$ cat src/rtl/ahbapb_pkg.sv
`default_nettype none
// ============================================================================
// Package     : ahbapb_pkg
// Description : Shared types and bus codes for the AHB-Lite to APB3 bridge.
// Revision    : 1.0 - initial release
// ============================================================================
package ahbapb_pkg;

    typedef enum logic [2:0] {
        ST_IDLE   = 3'd0,
        ST_LATCH  = 3'd1,
        ST_SETUP  = 3'd2,
        ST_ACCESS = 3'd3,
        ST_DONE   = 3'd4,
        ST_ERR1   = 3'd5,
        ST_ERR2   = 3'd6
    } state_t;

    localparam logic [1:0] c_HTRANS_IDLE   = 2'b00;
    localparam logic [1:0] c_HTRANS_BUSY   = 2'b01;
    localparam logic [1:0] c_HTRANS_NONSEQ = 2'b10;
    localparam logic [1:0] c_HTRANS_SEQ    = 2'b11;

    localparam logic c_HRESP_OKAY  = 1'b0;
    localparam logic c_HRESP_ERROR = 1'b1;

    // States in which the AHB side samples a new address phase
    function automatic logic is_accept_state(input state_t s);
        return (s == ST_IDLE) || (s == ST_DONE) || (s == ST_ERR2);
    endfunction

endpackage
`default_nettype wire

$ cat src/rtl/apb_slot_mux.sv
`default_nettype none
// ============================================================================
// Module      : apb_slot_mux
// Description : Selects PRDATA/PREADY/PSLVERR of the addressed APB slot;
//               an index beyond NUM_SLOTS returns all zeros.
// Revision    : 1.0 - initial release
// ============================================================================
module apb_slot_mux
    import ahbapb_pkg::*;
#(
    parameter int NUM_SLOTS = 16,
    parameter int SEL_W     = 4,
    parameter int DATA_W    = 32
) (
    input  logic [SEL_W-1:0]            i_idx,
    input  logic [NUM_SLOTS*DATA_W-1:0] i_prdata,
    input  logic [NUM_SLOTS-1:0]        i_pready,
    input  logic [NUM_SLOTS-1:0]        i_pslverr,
    output logic [DATA_W-1:0]           o_rdata,
    output logic                        o_ready,
    output logic                        o_err
);

    always_comb begin
        o_rdata = '0;
        o_ready = 1'b0;
        o_err   = 1'b0;
        for (int k = 0; k < NUM_SLOTS; k++) begin
            if (i_idx == SEL_W'(k)) begin
                o_rdata = i_prdata[k*DATA_W +: DATA_W];
                o_ready = i_pready[k];
                o_err   = i_pslverr[k];
            end
        end
    end

endmodule
`default_nettype wire

$ cat src/rtl/ahb_apb_bridge_mslot.sv
`default_nettype none
// ============================================================================
// Module      : ahb_apb_bridge_mslot
// Description : AHB-Lite slave to APB3 master bridge with NUM_SLOTS slots.
//               Optional macro APB_TIMEOUT_EN adds an ACCESS-state timeout.
// Revision    : 1.0 - initial release
// ============================================================================
module ahb_apb_bridge_mslot
    import ahbapb_pkg::*;
#(
    parameter int NUM_SLOTS      = 16,
    parameter int SLOT_LSB       = 8,
    parameter int SEL_W          = 4,
    parameter int APB_ADDR_W     = 32,
    parameter int DATA_W         = 32,
    parameter int TIMEOUT_CYCLES = 256
) (
    input  logic                        HCLK,
    input  logic                        HRESETN,
    input  logic                        HSEL,
    input  logic [31:0]                 HADDR,
    input  logic                        HWRITE,
    input  logic [1:0]                  HTRANS,
    input  logic [2:0]                  HSIZE,
    input  logic [DATA_W-1:0]           HWDATA,
    input  logic                        HREADYIN,
    output logic                        HREADYOUT,
    output logic [DATA_W-1:0]           HRDATA,
    output logic                        HRESP,
    output logic [NUM_SLOTS-1:0]        PSEL,
    output logic [APB_ADDR_W-1:0]       PADDR,
    output logic                        PWRITE,
    output logic                        PENABLE,
    output logic [DATA_W-1:0]           PWDATA,
    input  logic [NUM_SLOTS*DATA_W-1:0] PRDATA,
    input  logic [NUM_SLOTS-1:0]        PREADY,
    input  logic [NUM_SLOTS-1:0]        PSLVERR
);

    state_t                  r_state;
    state_t                  w_state_next;
    logic [SEL_W-1:0]        r_idx;
    logic [APB_ADDR_W-1:0]   r_addr;
    logic                    r_write;
    logic                    w_accept;
    logic                    w_in_range;
    logic                    w_sel_ready;
    logic                    w_sel_err;
    logic                    w_timeout;
    logic [DATA_W-1:0]       w_sel_rdata;
    logic [NUM_SLOTS-1:0]    w_onehot;
    logic                    w_unused;

    assign w_accept = HSEL && HREADYIN
                   && ((HTRANS == c_HTRANS_NONSEQ) || (HTRANS == c_HTRANS_SEQ))
                   && is_accept_state(r_state);
    assign w_in_range = (int'(r_idx) < NUM_SLOTS);
    assign w_unused   = ^{HSIZE, HADDR};

    apb_slot_mux #(
        .NUM_SLOTS (NUM_SLOTS),
        .SEL_W     (SEL_W),
        .DATA_W    (DATA_W)
    ) u_slot_mux (
        .i_idx     (r_idx),
        .i_prdata  (PRDATA),
        .i_pready  (PREADY),
        .i_pslverr (PSLVERR),
        .o_rdata   (w_sel_rdata),
        .o_ready   (w_sel_ready),
        .o_err     (w_sel_err)
    );

    always_comb begin
        w_onehot = '0;
        for (int k = 0; k < NUM_SLOTS; k++) begin
            w_onehot[k] = (r_idx == SEL_W'(k));
        end
    end

    always_ff @(posedge HCLK or negedge HRESETN) begin
        if (!HRESETN) begin
            r_idx   <= '0;
            r_addr  <= '0;
            r_write <= 1'b0;
        end else if (w_accept) begin
            r_idx   <= HADDR[SLOT_LSB +: SEL_W];
            r_addr  <= HADDR[APB_ADDR_W-1:0];
            r_write <= HWRITE;
        end
    end

`ifdef APB_TIMEOUT_EN
    localparam int c_TO_W_RAW = $clog2(TIMEOUT_CYCLES);
    localparam int c_TO_W     = (c_TO_W_RAW < 8) ? 8 : ((c_TO_W_RAW > 16) ? 16 : c_TO_W_RAW);

    logic [c_TO_W-1:0] r_to_cnt;

    always_ff @(posedge HCLK or negedge HRESETN) begin
        if (!HRESETN) begin
            r_to_cnt <= '0;
        end else if (r_state == ST_SETUP) begin
            r_to_cnt <= '0;
        end else if ((r_state == ST_ACCESS) && !w_sel_ready) begin
            r_to_cnt <= r_to_cnt + c_TO_W'(1);
        end
    end

    // A PREADY on the expiry cycle wins over the timeout
    assign w_timeout = (r_state == ST_ACCESS) && !w_sel_ready
                    && (r_to_cnt == c_TO_W'(TIMEOUT_CYCLES - 1));
`else
    localparam int c_unused_timeout = TIMEOUT_CYCLES;
    assign w_timeout = 1'b0;
`endif

    always_ff @(posedge HCLK or negedge HRESETN) begin
        if (!HRESETN) begin
            r_state <= ST_IDLE;
        end else begin
            r_state <= w_state_next;
        end
    end

    always_comb begin
        w_state_next = r_state;
        case (r_state)
            ST_IDLE: begin
                if (w_accept) w_state_next = ST_LATCH;
            end
            ST_LATCH: begin
                w_state_next = w_in_range ? ST_SETUP : ST_ERR1;
            end
            ST_SETUP: begin
                w_state_next = ST_ACCESS;
            end
            ST_ACCESS: begin
                if (w_sel_ready) begin
                    w_state_next = w_sel_err ? ST_ERR1 : ST_DONE;
                end else if (w_timeout) begin
                    w_state_next = ST_ERR1;
                end
            end
            ST_ERR1: begin
                w_state_next = ST_ERR2;
            end
            ST_DONE, ST_ERR2: begin
                w_state_next = w_accept ? ST_LATCH : ST_IDLE;
            end
            default: begin
                w_state_next = ST_IDLE;
            end
        endcase
    end

    always_comb begin
        HREADYOUT = 1'b1;
        HRESP     = c_HRESP_OKAY;
        case (r_state)
            ST_LATCH, ST_SETUP, ST_ACCESS: begin
                HREADYOUT = 1'b0;
            end
            ST_ERR1: begin
                HREADYOUT = 1'b0;
                HRESP     = c_HRESP_ERROR;
            end
            ST_ERR2: begin
                HRESP     = c_HRESP_ERROR;
            end
            default: begin
            end
        endcase
    end

    // APB side registers; HRDATA only changes on a successful read
    always_ff @(posedge HCLK or negedge HRESETN) begin
        if (!HRESETN) begin
            PSEL    <= '0;
            PENABLE <= 1'b0;
            PADDR   <= '0;
            PWRITE  <= 1'b0;
            PWDATA  <= '0;
            HRDATA  <= '0;
        end else begin
            case (r_state)
                ST_LATCH: begin
                    if (r_write) PWDATA <= HWDATA;
                    if (w_in_range) begin
                        PSEL   <= w_onehot;
                        PADDR  <= r_addr;
                        PWRITE <= r_write;
                    end
                end
                ST_SETUP: begin
                    PENABLE <= 1'b1;
                end
                ST_ACCESS: begin
                    if (w_sel_ready || w_timeout) begin
                        PSEL    <= '0;
                        PENABLE <= 1'b0;
                    end
                    if (w_sel_ready && !w_sel_err && !r_write) begin
                        HRDATA <= w_sel_rdata;
                    end
                end
                default: begin
                end
            endcase
        end
    end

endmodule
`default_nettype wire

$ cat config.mk
export PLATFORM = ihp-sg13g2
export DESIGN_NAME = ahb_apb_bridge_mslot
export DESIGN_NICKNAME = d
export VERILOG_FILES = /design/src/rtl/ahbapb_pkg.sv /design/src/rtl/apb_slot_mux.sv /design/src/rtl/ahb_apb_bridge_mslot.sv
export SDC_FILE = /design/constraint.sdc
export NUM_CORES = 1
export LEC_CHECK = 0
export CORE_MARGIN = 20
export CORE_UTILIZATION = 40
export DETAILED_ROUTE_END_ITERATION = 6
export DONT_BUFFER_PORTS = 1
export GPL_ROUTABILITY_DRIVEN = 0
export PLACE_DENSITY = 0.62
export SETUP_SLACK_MARGIN = 0.15
export SLEW_MARGIN = 20
export SYNTH_ARGS = -nofsm -noshare
export SYNTH_HDL_FRONTEND = slang
export SYNTH_SLANG_ARGS = --single-unit
$ cat constraint.sdc
create_clock -name HCLK -period 2.5 [get_ports HCLK]
set_clock_uncertainty 0.2 [all_clocks]
set_input_delay 0.25 -clock HCLK [delete_from_list [all_inputs] [get_ports HCLK]]
set_output_delay 0.25 -clock HCLK [all_outputs]
set_load 0.05 [all_outputs]
==> results of run 1 <==
[worst paths after layout]
kind / slack (ns) / cells past startpoint / from / endpoint
worst max-delay path: 0.09 / 9 / r_idx[0] / HRDATA[11]
worst min-delay path: -0.14 / 0 / HRESETN / HRDATA[7]
worst max register to register: 0.09 / 9 / r_idx[0] / HRDATA[11]
worst min register to register: 0.11 / 1 / r_addr[0] / PADDR[0]
max in group asynchronous: 1.26 / 3 / HRESETN / HRDATA[22]
min in group HCLK: 0.02 / 4 / PRDATA[56] / HRDATA[24]
[power groups by stage]
stage	Sequential [W]	Clock (W)	Combinational, W
2_1_floorplan	0.00647	0	0.00340
3_3_place_gp	0.00683	0	0.00443
3_5_place_dp	0.00684	0	0.00450
4_1_cts	0.00683	0.00284	0.00492
5_1_grt	0.00693	0.00295	0.00562
6_report	0.00685	0.00286	0.00535
[cell usage in the layout, fill, tap and decap left out]
cell / Yosys / final
a221oi_1: 14 / 14
dlygate4sd3_1: 0 / 280
mux2_1: 162 / 162
nor2b_1: 16 / 16
and4_1: 15 / 15
nand2_2: 1 / 1
or2_1: 6 / 6
buf_4: 13 / 4
and3_1: 5 / 5
or3_1: 10 / 10
nor4_1: 2 / 1
buf_16: 4 / 16
nor2b_2: 4 / 4
mux4_1: 2 / 2
or4_1: 6 / 6
o21ai_1: 16 / 16
buf_1: 30 / 115
nand4_1: 34 / 34
dfrbpq_1: 150 / 149
nand3_1: 21 / 21
a22oi_1: 217 / 217
nand2_1: 38 / 38
a21oi_1: 8 / 8
nand2b_1: 17 / 17
nor3_1: 3 / 3
nor2_1: 31 / 30
inv_1: 7 / 17
nor2_2: 7 / 8
buf_8: 7 / 37
a21o_1: 20 / 20
nand3b_1: 4 / 4
inv_2: 1 / 1
buf_2: 39 / 28
and2_2: 1 / 7
and2_1: 42 / 36
nor4_2: 1 / 2
dfrbpq_2: 0 / 1
[layer usage]
metal   track usage, %  part of all wire, %  vias to the layer above  routed length, microns
Metal2            40.9                   43                     5603                   38000
Metal5           0.536                  1.8                        -                    1570
Metal4            1.96                   11                      147                    9830
Metal3            29.0                   44                     1281                   39200
Metal1               -                    -                     4581                       -
[registers in the layout, indices dropped and copies added, names as in the netlist]
name,cells
r_state,3
PSEL,16
PWRITE,1
HRDATA,32
PENABLE,1
r_idx,3
PADDR,32
r_write,1
PWDATA,32
r_addr,29
[critical path, cell delays in order (launching register included)]
cell	delay, ns
dfrbpq_1	0.28
buf_1	0.21
buf_1	0.23
buf_1	0.20
buf_1	0.23
mux2_1	0.21
a22oi_1	0.10
dlygate4sd3_1	0.41
nand4_1	0.09
mux2_1	0.14
[kinds of logic (layout without fill, tap and decap cells)]
kind of cell    Yosys count  after routing  share of synthesized area (%)
compound gates          275            275                           17.7
buf+inv                 101            498                           6.73
mux                     164            164                           17.6
simple gates            264            264                           15.0
flops                   150            150                           43.0
[timing repair]
action	in CTS	in global routing
hold endpoints to repair	119	16
gates resized for setup	0	13
setup endpoints to repair	0	20
hold buffers	212	68
setup buffers	0	11
[metrics by stage]
stage          cell area (sq um)  std cells  util (%)  power, W  hold WS, ns
2_1_floorplan              17100        954         -   0.00987       0.0877
3_3_place_gp               17100        995      40.6    0.0113        0.101
3_5_place_dp               17100        995      40.6    0.0113        0.104
4_1_cts                    22100       1266      52.5    0.0146      -0.0513
5_1_grt                    23400       1351      55.6    0.0155      -0.0235
6_report                   23400       1351      55.6    0.0151       -0.138
[cell type report]
| cell class | count | area [sq um] |
|---|---|---|
| fillers | 2093 | 18700 |
| multi-input cells | 703 | 8640 |
| flip-flops and latches | 150 | 7350 |
| repair buffers | 431 | 5810 |
| clock buffers | 49 | 1500 |
| clock inverters | 10 | 54.4 |
| inverters | 8 | 45.4 |
==> results_dict.tcl, run 1 <==
set metrics [dict create \
    dp_slack_ns 0.289 \
    drv_fanout 1 \
    violations "negative hold slack, max-fanout violations" \
    grt_antenna_before_repair 1 \
    period_needed_ns 2.41 \
    cts-buffers-inserted 49 \
    synth_cell_types 35 \
    p_clk_share_pct 19.0 \
    cts-htree-levels 5 \
    power_frac_comb_pct 35.5 \
    port_buffers 0 \
    drc 0 \
    hold_viol 113 \
    firstDrtPassIters 5 \
    end_kind "register" \
    well_tap_count 0 \
    hold_path_class "in2async" \
    cts_root_buf "buf_8" \
    die_area_sq_um 60900 \
    synth_flop_cell "dfrbpq_1" \
    area_growth_pct 36.8 \
    grt_start_max_net_pins 119 \
    synth_top_area_share_pct 43.0 \
    leakagePower_nw 1410 \
    max_slew_margin_pct 79.6 \
    switching_power_w 0.00573 \
    period_share_pct 96.3 \
    max_freq_mhz 415 \
    ys_seq_elements 150 \
    syn_inst 954 \
    slew_violations 0 \
    criticalPathCategory "reg2reg" \
    routed-via-count 11600 \
    setup_ws_ns 0.0913 \
    crit_required_ns 2.56 \
    clock-sinks 150 \
    maxCapViolCount 0 \
    synth.avg_cell_area_sq_um 17.9 \
    switching_share_pct 38.1 \
    clk_latency_ns 0.37 \
    outcome "complete, but fails checks" \
    yosysSeqAreaShare_pct 43.0 \
    antenna_cells 0 \
    worstSetupStartpointType "register" \
    pin_count 734 \
    p_int_w 0.00932 \
    yosys_warnings 1 \
    setup_viol 0 \
    gr-total-overflow 0 \
    clockBufferDepth 3 \
    pwr-share-seq_pct 45.5 \
    whs_ns -0.138 \
    grt_pass1_wl_microns 112000 \
    die_h_microns 247 \
    rows 54 \
    coreArea_sq_um 42100 \
    synth.most_common_cell "a22oi_1" \
    synthTopCellsByCount "217 x a22oi_1, 162 x mux2_1, 150 x dfrbpq_1, 42 x and2_1, 39 x buf_2" \
    dp.final_hpwl_microns 68400 \
    synth.area.top_cells "dfrbpq_1 43%, mux2_1 17%, a22oi_1 14%" \
    tightest_slew_ns 0.512 \
    initial_core_util_pct 40.6 \
    peakVddDrop_mv 6.10 \
    p_per_area_nw_per_um2 643 \
    cts_tree "built" \
    grt_pass1_vias 10500 \
    syn-num-nets 1572 \
    rsz0062_at_grt "yes" \
    clk_transition_reported_paths_ns 0.03 \
    wl_per_cell_microns 65.5 \
    synth_area_leader_cell "dfrbpq_1" \
    track_usage_pct 17.8 \
    cp.arrival_ns 2.47 \
    wl_microns 88500 \
    critPathMaxFanout 8 \
    synth_area_sq_um 17100 \
    drtIter0Drc 1711 \
    layout-drive-gt1-share_pct 8.07 \
    fin_tns_setup_ns 0 \
    antenna_left 0 \
    fp.dieW_microns 247 \
    via_per_inst 8.60 \
    fin_nets 1961 \
]
Note: power is estimated with default switching activity, not from simulation.
==> inputs of run 2 (changes only) <==
==> constraint.sdc (replaced) <==
create_clock -name HCLK -period 2.5 [get_ports HCLK]
set_clock_uncertainty 0.2 [all_clocks]
set_input_delay 0.25 -clock HCLK [delete_from_list [all_inputs] [get_ports HCLK]]
set_output_delay 0.25 -clock HCLK [all_outputs]
set_load 0.01 [all_outputs]
==> run 2 against run 1 <==
The flow still finishes with violations (negative hold slack, max-fanout violations). First-iteration DRC count down 2.7%. Routed wire length down 2.5%. Critical path depth unchanged. Cell area down 2.0%. Clock-buffer cell count unchanged. Sequential share of layout area up 0.64 points. Global-route usage down 0.22 points. Via count down 2.4%. Combinational power down 5.0%.
==> results_dict.tcl, run 2 (synthesized netlist as in run 1, its figures left out) <==
set metrics [dict create \
    outcome "complete, but fails checks" \
    violations "negative hold slack, max-fanout violations" \
    firstDrtPassIters 5 \
    grt_antenna_before_repair 2 \
    r2r-start "r_addr[11]" \
    crit_family "buffers and inverters" \
    wl_per_cell_microns 65.2 \
    track_usage_pct 17.5 \
    layout_common_cells "255 x dlygate4sd3_1, 217 x a22oi_1, 162 x mux2_1" \
    fill_cells 2141 \
    finalNonFillerCells 1323 \
    area_growth_pct 34.1 \
    maxCapViolCount 0 \
    rsz0062_at_grt "yes" \
    final_common_cell "dlygate4sd3_1" \
    crit_path_max_incr_delay_ns 0.39 \
    critPathMaxFanout 8 \
    drv_fanout 1 \
    cts-buffers-inserted 49 \
    cts_tree "built" \
    fin_nets 1933 \
    fp.dieW_microns 247 \
    clk_latency_ns 0.37 \
    period_needed_ns 2.31 \
    peakVddDrop_mv 6.83 \
    layout-drive-gt1-share_pct 8.09 \
    via_per_inst 8.56 \
    grt_pass1_wl_microns 111000 \
    cp_cell_sequence "buf_2 -> buf_1 -> nor2b_1 -> and2_2 -> buf_1 -> a22oi_1 -> dlygate4sd3_1 -> nand4_1 -> mux2_1" \
    fin_tns_setup_ns 0 \
    slew_violations 0 \
    period_share_pct 92.5 \
    drc 0 \
    criticalPathCategory "reg2reg" \
    pwr-share-seq_pct 41.8 \
    switching_power_w 0.00444 \
    critPathSlowestCell "dlygate4sd3_1" \
    p_clk_share_pct 20.9 \
    grt_pass1_vias 10400 \
    end_kind "register" \
    cpMostUsedCell "buf_1" \
    well_tap_count 0 \
    antenna_cells 0 \
    pin_count 734 \
    whs_ns -0.150 \
    hold_viol 102 \
    cts_root_buf "buf_8" \
    clk_transition_reported_paths_ns 0.03 \
    cp.arrival_ns 2.36 \
    antenna_left 0 \
    wl_microns 86300 \
    drtIter0Drc 1665 \
    cts-htree-levels 5 \
    switching_share_pct 32.6 \
    multi_input_area_sq_um 8650 \
    die_h_microns 247 \
    rows 54 \
    crit_required_ns 2.55 \
    max_slew_margin_pct 80.9 \
    setup_viol 0 \
    port_buffers 0 \
    worstSetupStartpointType "register" \
    grt_start_max_net_pins 110 \
    crit_start "r_addr[11]" \
    clock-sinks 150 \
    tightest_slew_ns 0.479 \
    clockBufferDepth 3 \
    power_frac_comb_pct 37.4 \
    dp.final_hpwl_microns 68300 \
    place_inst 997 \
    max_freq_mhz 433 \
    gr-total-overflow 0 \
    layout.area.seq_sq_um 7350 \
    power_w 0.0136 \
    hold_path_class "in2async" \
    p_per_area_nw_per_um2 593 \
    routed-via-count 11300 \
    leakagePower_nw 1420 \
    die_area_sq_um 60900 \
    p_int_w 0.00917 \
    critPathBufInv 4 \
    top_regs "HRDATA: 32 flops, PADDR: 32 flops, PWDATA: 32 flops" \
    coreArea_sq_um 42100 \
    initial_core_util_pct 40.6 \
]
run 2: power groups by stage:
stage          clock (W)  combinational (W)  sequential [W]
2_1_floorplan          0            0.00338         0.00530
3_3_place_gp           0            0.00440         0.00567
3_5_place_dp           0            0.00446         0.00568
4_1_cts          0.00285            0.00481         0.00567
5_1_grt          0.00296            0.00537         0.00577
6_report         0.00284            0.00508         0.00569
run 2: path summary, 6_finish.rpt:
path | slack (ns) | depth (start not counted) | end
setup / recovery | 0.19 | 9 | HRDATA[1]
setup reg to reg | 0.19 | 9 | HRDATA[1]
hold reg to reg | 0.11 | 1 | PADDR[24]
max in group asynchronous | 0.95 | 4 | PADDR[16]
min in group HCLK | 0.01 | 4 | HRDATA[25]
hold / removal | -0.15 | 0 | HRDATA[11]
run 2: repair_timing:
item                       4_1_cts  5_1_grt
gates resized for setup          0       12
setup buffers                    0        6
hold endpoints to repair       115       19
setup endpoints to repair        0       29
hold buffers                   212       43
run 2: per-layer routing:
layer   wire length [microns]  global-route usage (%)  vias up
Metal4                   9320                    2.10      197
Metal2                  36500                    39.8     5390
Metal3                  38600                    28.6     1224
Metal1                      -                       -     4520
Metal5                   1900                   0.886        -
run 2: metrics by stage:
step | cell area, sq um | worst slack [ns] | utilization (%)
4_1_cts | 22100 | 0.166 | 52.5
3_3_place_gp | 17100 | 0.291 | 40.6
6_report | 22900 | 0.189 | 54.5
3_5_place_dp | 17100 | 0.231 | 40.6
2_1_floorplan | 17100 | 0.883 | -
5_1_grt | 22900 | 0.0874 | 54.5
run 2: layout make-up:
cell class                      instances  area share [%]
Clock buffer                           49            6.55
Clock inverter                         10           0.237
Multi-Input combinational cell        703            37.7
Inverter                                8           0.198
Sequential cell                       150            32.0
Timing Repair Buffer                  403            23.3
==> inputs of run 3 (changes only) <==
--- a/config.mk
+++ b/config.mk
@@ -5,12 +5,14 @@
 export SDC_FILE = /design/constraint.sdc
 export NUM_CORES = 1
 export LEC_CHECK = 0
-export CORE_MARGIN = 20
-export CORE_UTILIZATION = 40
+export ABC_AREA = 1
+export CORE_AREA = 20 20 232 235
+export CTS_CLUSTER_SIZE = 4
 export DETAILED_ROUTE_END_ITERATION = 6
+export DIE_AREA = 0 0 252 255
 export DONT_BUFFER_PORTS = 1
 export GPL_ROUTABILITY_DRIVEN = 0
-export PLACE_DENSITY = 0.62
+export PLACE_DENSITY = 0.59
 export SETUP_SLACK_MARGIN = 0.15
 export SLEW_MARGIN = 20
 export SYNTH_ARGS = -nofsm -noshare
==> run 3 against run 2 <==
The flow still finishes with violations (negative hold slack, max-fanout violations). Total power decreased by 8.9%. Fmax increased by 0.46%. Sequential power decreased by 3%. Via count decreased by 1.6%. Sequential share of layout area increased by 2.3 points. Routed wire length decreased by 5.8%. Cell count increased by 11%. Combinational power decreased by 20%. Largest cell class unchanged.
==> results_dict.tcl, run 3 <==
set metrics [dict create \
    initial_core_util_pct 37.4 \
    max_slew_margin_pct 86.2 \
    clock-sinks 150 \
    setup_ws_ns 0.199 \
    ys_seq_elements 150 \
    drv_fanout 1 \
    r2r_setup_slack_ns 0.20 \
    placed_area_sq_um 16900 \
    max_freq_mhz 435 \
    firstDrtPassIters 5 \
    place_inst 1235 \
    clk_transition_reported_paths_ns 0.03 \
    worst_r2r_endpoint "HRDATA[26]" \
    cts-htree-levels 5 \
    criticalPathCategory "reg2reg" \
    r2r-start "r_idx[0]" \
    grt_antenna_before_repair 1 \
    synth.avg_cell_area_sq_um 14.0 \
    layout_common_cells "336 x nand2_1, 243 x a22oi_1, 174 x dlygate4sd3_1" \
    wl_per_cell_microns 55.3 \
    crit_required_ns 2.55 \
    cp_cell_sequence "nand2_2 -> nor2_1 -> buf_1 -> buf_4 -> buf_2 -> a22oi_1 -> dlygate4sd3_1 -> nand2_1 -> nor2_1 -> nand2_1 -> nand3_1 -> nand2_1" \
    fp.dieW_microns 252 \
    hold_path_class "in2async" \
    die_h_microns 255 \
    maxCapViolCount 0 \
    slew_violations 0 \
    cts_root_buf "buf_8" \
    cts-buffers-inserted 49 \
    worstSetupStartpointType "register" \
    synth_area_sq_um 16800 \
    rsz0062_at_grt "yes" \
    coreArea_sq_um 44800 \
    track_usage_pct 16.0 \
    grt_pass1_vias 10800 \
    dp_slack_ns 0.353 \
    outcome "complete, but fails checks" \
    setup_viol 0 \
    layout-drive-gt1-share_pct 7.07 \
    drtIter0Drc 1153 \
    grt_pass1_wl_microns 108000 \
    period_share_pct 92.0 \
    cpMostUsedCell "nand2_1" \
    hold_viol 77 \
    fin_area_sq_um 21400 \
    fin_nets 2082 \
    routed-via-count 11200 \
    antenna_left 0 \
    synthTopCellsByCount "336 x nand2_1, 243 x a22oi_1, 150 x dfrbpq_1, 127 x nor2_1, 62 x buf_1" \
    pin_count 734 \
    crit_path_max_incr_delay_ns 0.42 \
    violations "negative hold slack, max-fanout violations" \
    peakVddDrop_mv 16.8 \
    fin_tns_setup_ns 0 \
    yosys_warnings 1 \
    wl_microns 81400 \
    synth.most_common_cell "nand2_1" \
    synth.area.top_cells "dfrbpq_1 44%, a22oi_1 16%, nand2_1 15%" \
    syn-num-nets 1812 \
    fill_cells 2618 \
    end_kind "register" \
    die_area_sq_um 64300 \
    whs_ns -0.138 \
    antenna_cells 0 \
    final_common_cell "nand2_1" \
    synth_flop_cell "dfrbpq_1" \
    gr-total-overflow 0 \
    period_needed_ns 2.30 \
    via_per_inst 7.58 \
    syn_inst 1194 \
    cts_tree "built" \
    finalNonFillerCells 1472 \
    rows 56 \
    yosysSeqAreaShare_pct 43.8 \
    area_growth_pct 27.7 \
    cp.arrival_ns 2.35 \
    synth_area_leader_cell "dfrbpq_1" \
    p_per_area_nw_per_um2 579 \
    tightest_slew_ns 0.345 \
    clockBufferDepth 3 \
    drc 0 \
    port_buffers 0 \
    synth_top_area_share_pct 43.8 \
    leakagePower_nw 1620 \
    dp.final_hpwl_microns 65400 \
    clk_latency_ns 0.36 \
    top_regs "HRDATA: 32 flops, PADDR: 32 flops, PWDATA: 32 flops" \
    reg2reg_depth 12 \
    well_tap_count 0 \
    synth_cell_types 20 \
    critPathMaxFanout 8 \
    grt_start_max_net_pins 136 \
    critPathSlowestCell "dlygate4sd3_1" \
]
==> run 3: per-stage QoR <==
| stage | total power [W] | utilization [%] |
|---|---|---|
| after floorplan | 0.00778 | - |
| after global placement | 0.00908 | 37.8 |
| after detailed placement | 0.00915 | 37.8 |
| after CTS | 0.0123 | 47.6 |
| after global routing | 0.0130 | 47.8 |
| final | 0.0124 | 47.8 |
==> run 3: what timing repair did <==
item | CTS | global route
gates resized for setup | 0 | 20
hold endpoints to repair | 90 | 1
hold buffers | 173 | 1
setup buffers | 0 | 2
endpoints found under the setup margin | 0 | 10
==> run 3: worst max path at each step <==
| stage | from | endpoint | slack, ns | depth (start not counted) |
|---|---|---|---|---|
| floorplan | r_idx[0] | HRDATA[10] | 1.07 | 15 |
| global placement | r_idx[1] | HRDATA[10] | 0.40 | 11 |
| detailed placement | r_idx[1] | HRDATA[10] | 0.35 | 11 |
| CTS | r_idx[1] | HRDATA[24] | 0.17 | 12 |
| global route | r_idx[2] | HRDATA[22] | 0.11 | 13 |
| finish | r_idx[0] | HRDATA[26] | 0.20 | 12 |
==> run 3: kinds of logic after synthesis <==
group                  count (synthesis)  synth area share, %
and+or+nand+nor                      550                 24.9
AOI/OAI and AO/OA                    311                 19.4
DFF                                  150                 43.8
buffers and inverters                134                 6.52
muxes                                 49                 5.30
==> run 3: critical path: cells and delay by family, from the launching register on <==
family                 cells  cell delay [ns]
DFF                        1             0.26
AOI/OAI and AO/OA          1             0.10
and+or+nand+nor            7             0.57
buffers and inverters      4             1.05
==> run 3: area by class of cell <==
cell class | instances | area, sq um | area share, %
flip-flops and latches | 150 | 7350 | 34.3
clock inverters | 10 | 54.4 | 0.254
repair buffers | 308 | 3910 | 18.2
inverters | 45 | 274 | 1.28
multi-input cells | 910 | 8340 | 38.9
clock buffers | 49 | 1500 | 7.02
==> run 3: layer usage <==
layer	up-vias	global-route usage (%)	routed length, microns
Metal5	-	0.261	922
Metal4	68	1.89	7930
Metal3	882	26.7	37600
Metal2	5376	36.4	34900
Metal1	4829	-	-
==> run 3: report_power, final <==
group	switching, W	total [W]	internal (W)
Clock	0.000905	0.00282	0.00191
Combinational	0.00249	0.00408	0.00159
Sequential	0.000762	0.00550	0.00474
Total	0.00416	0.0124	0.00824
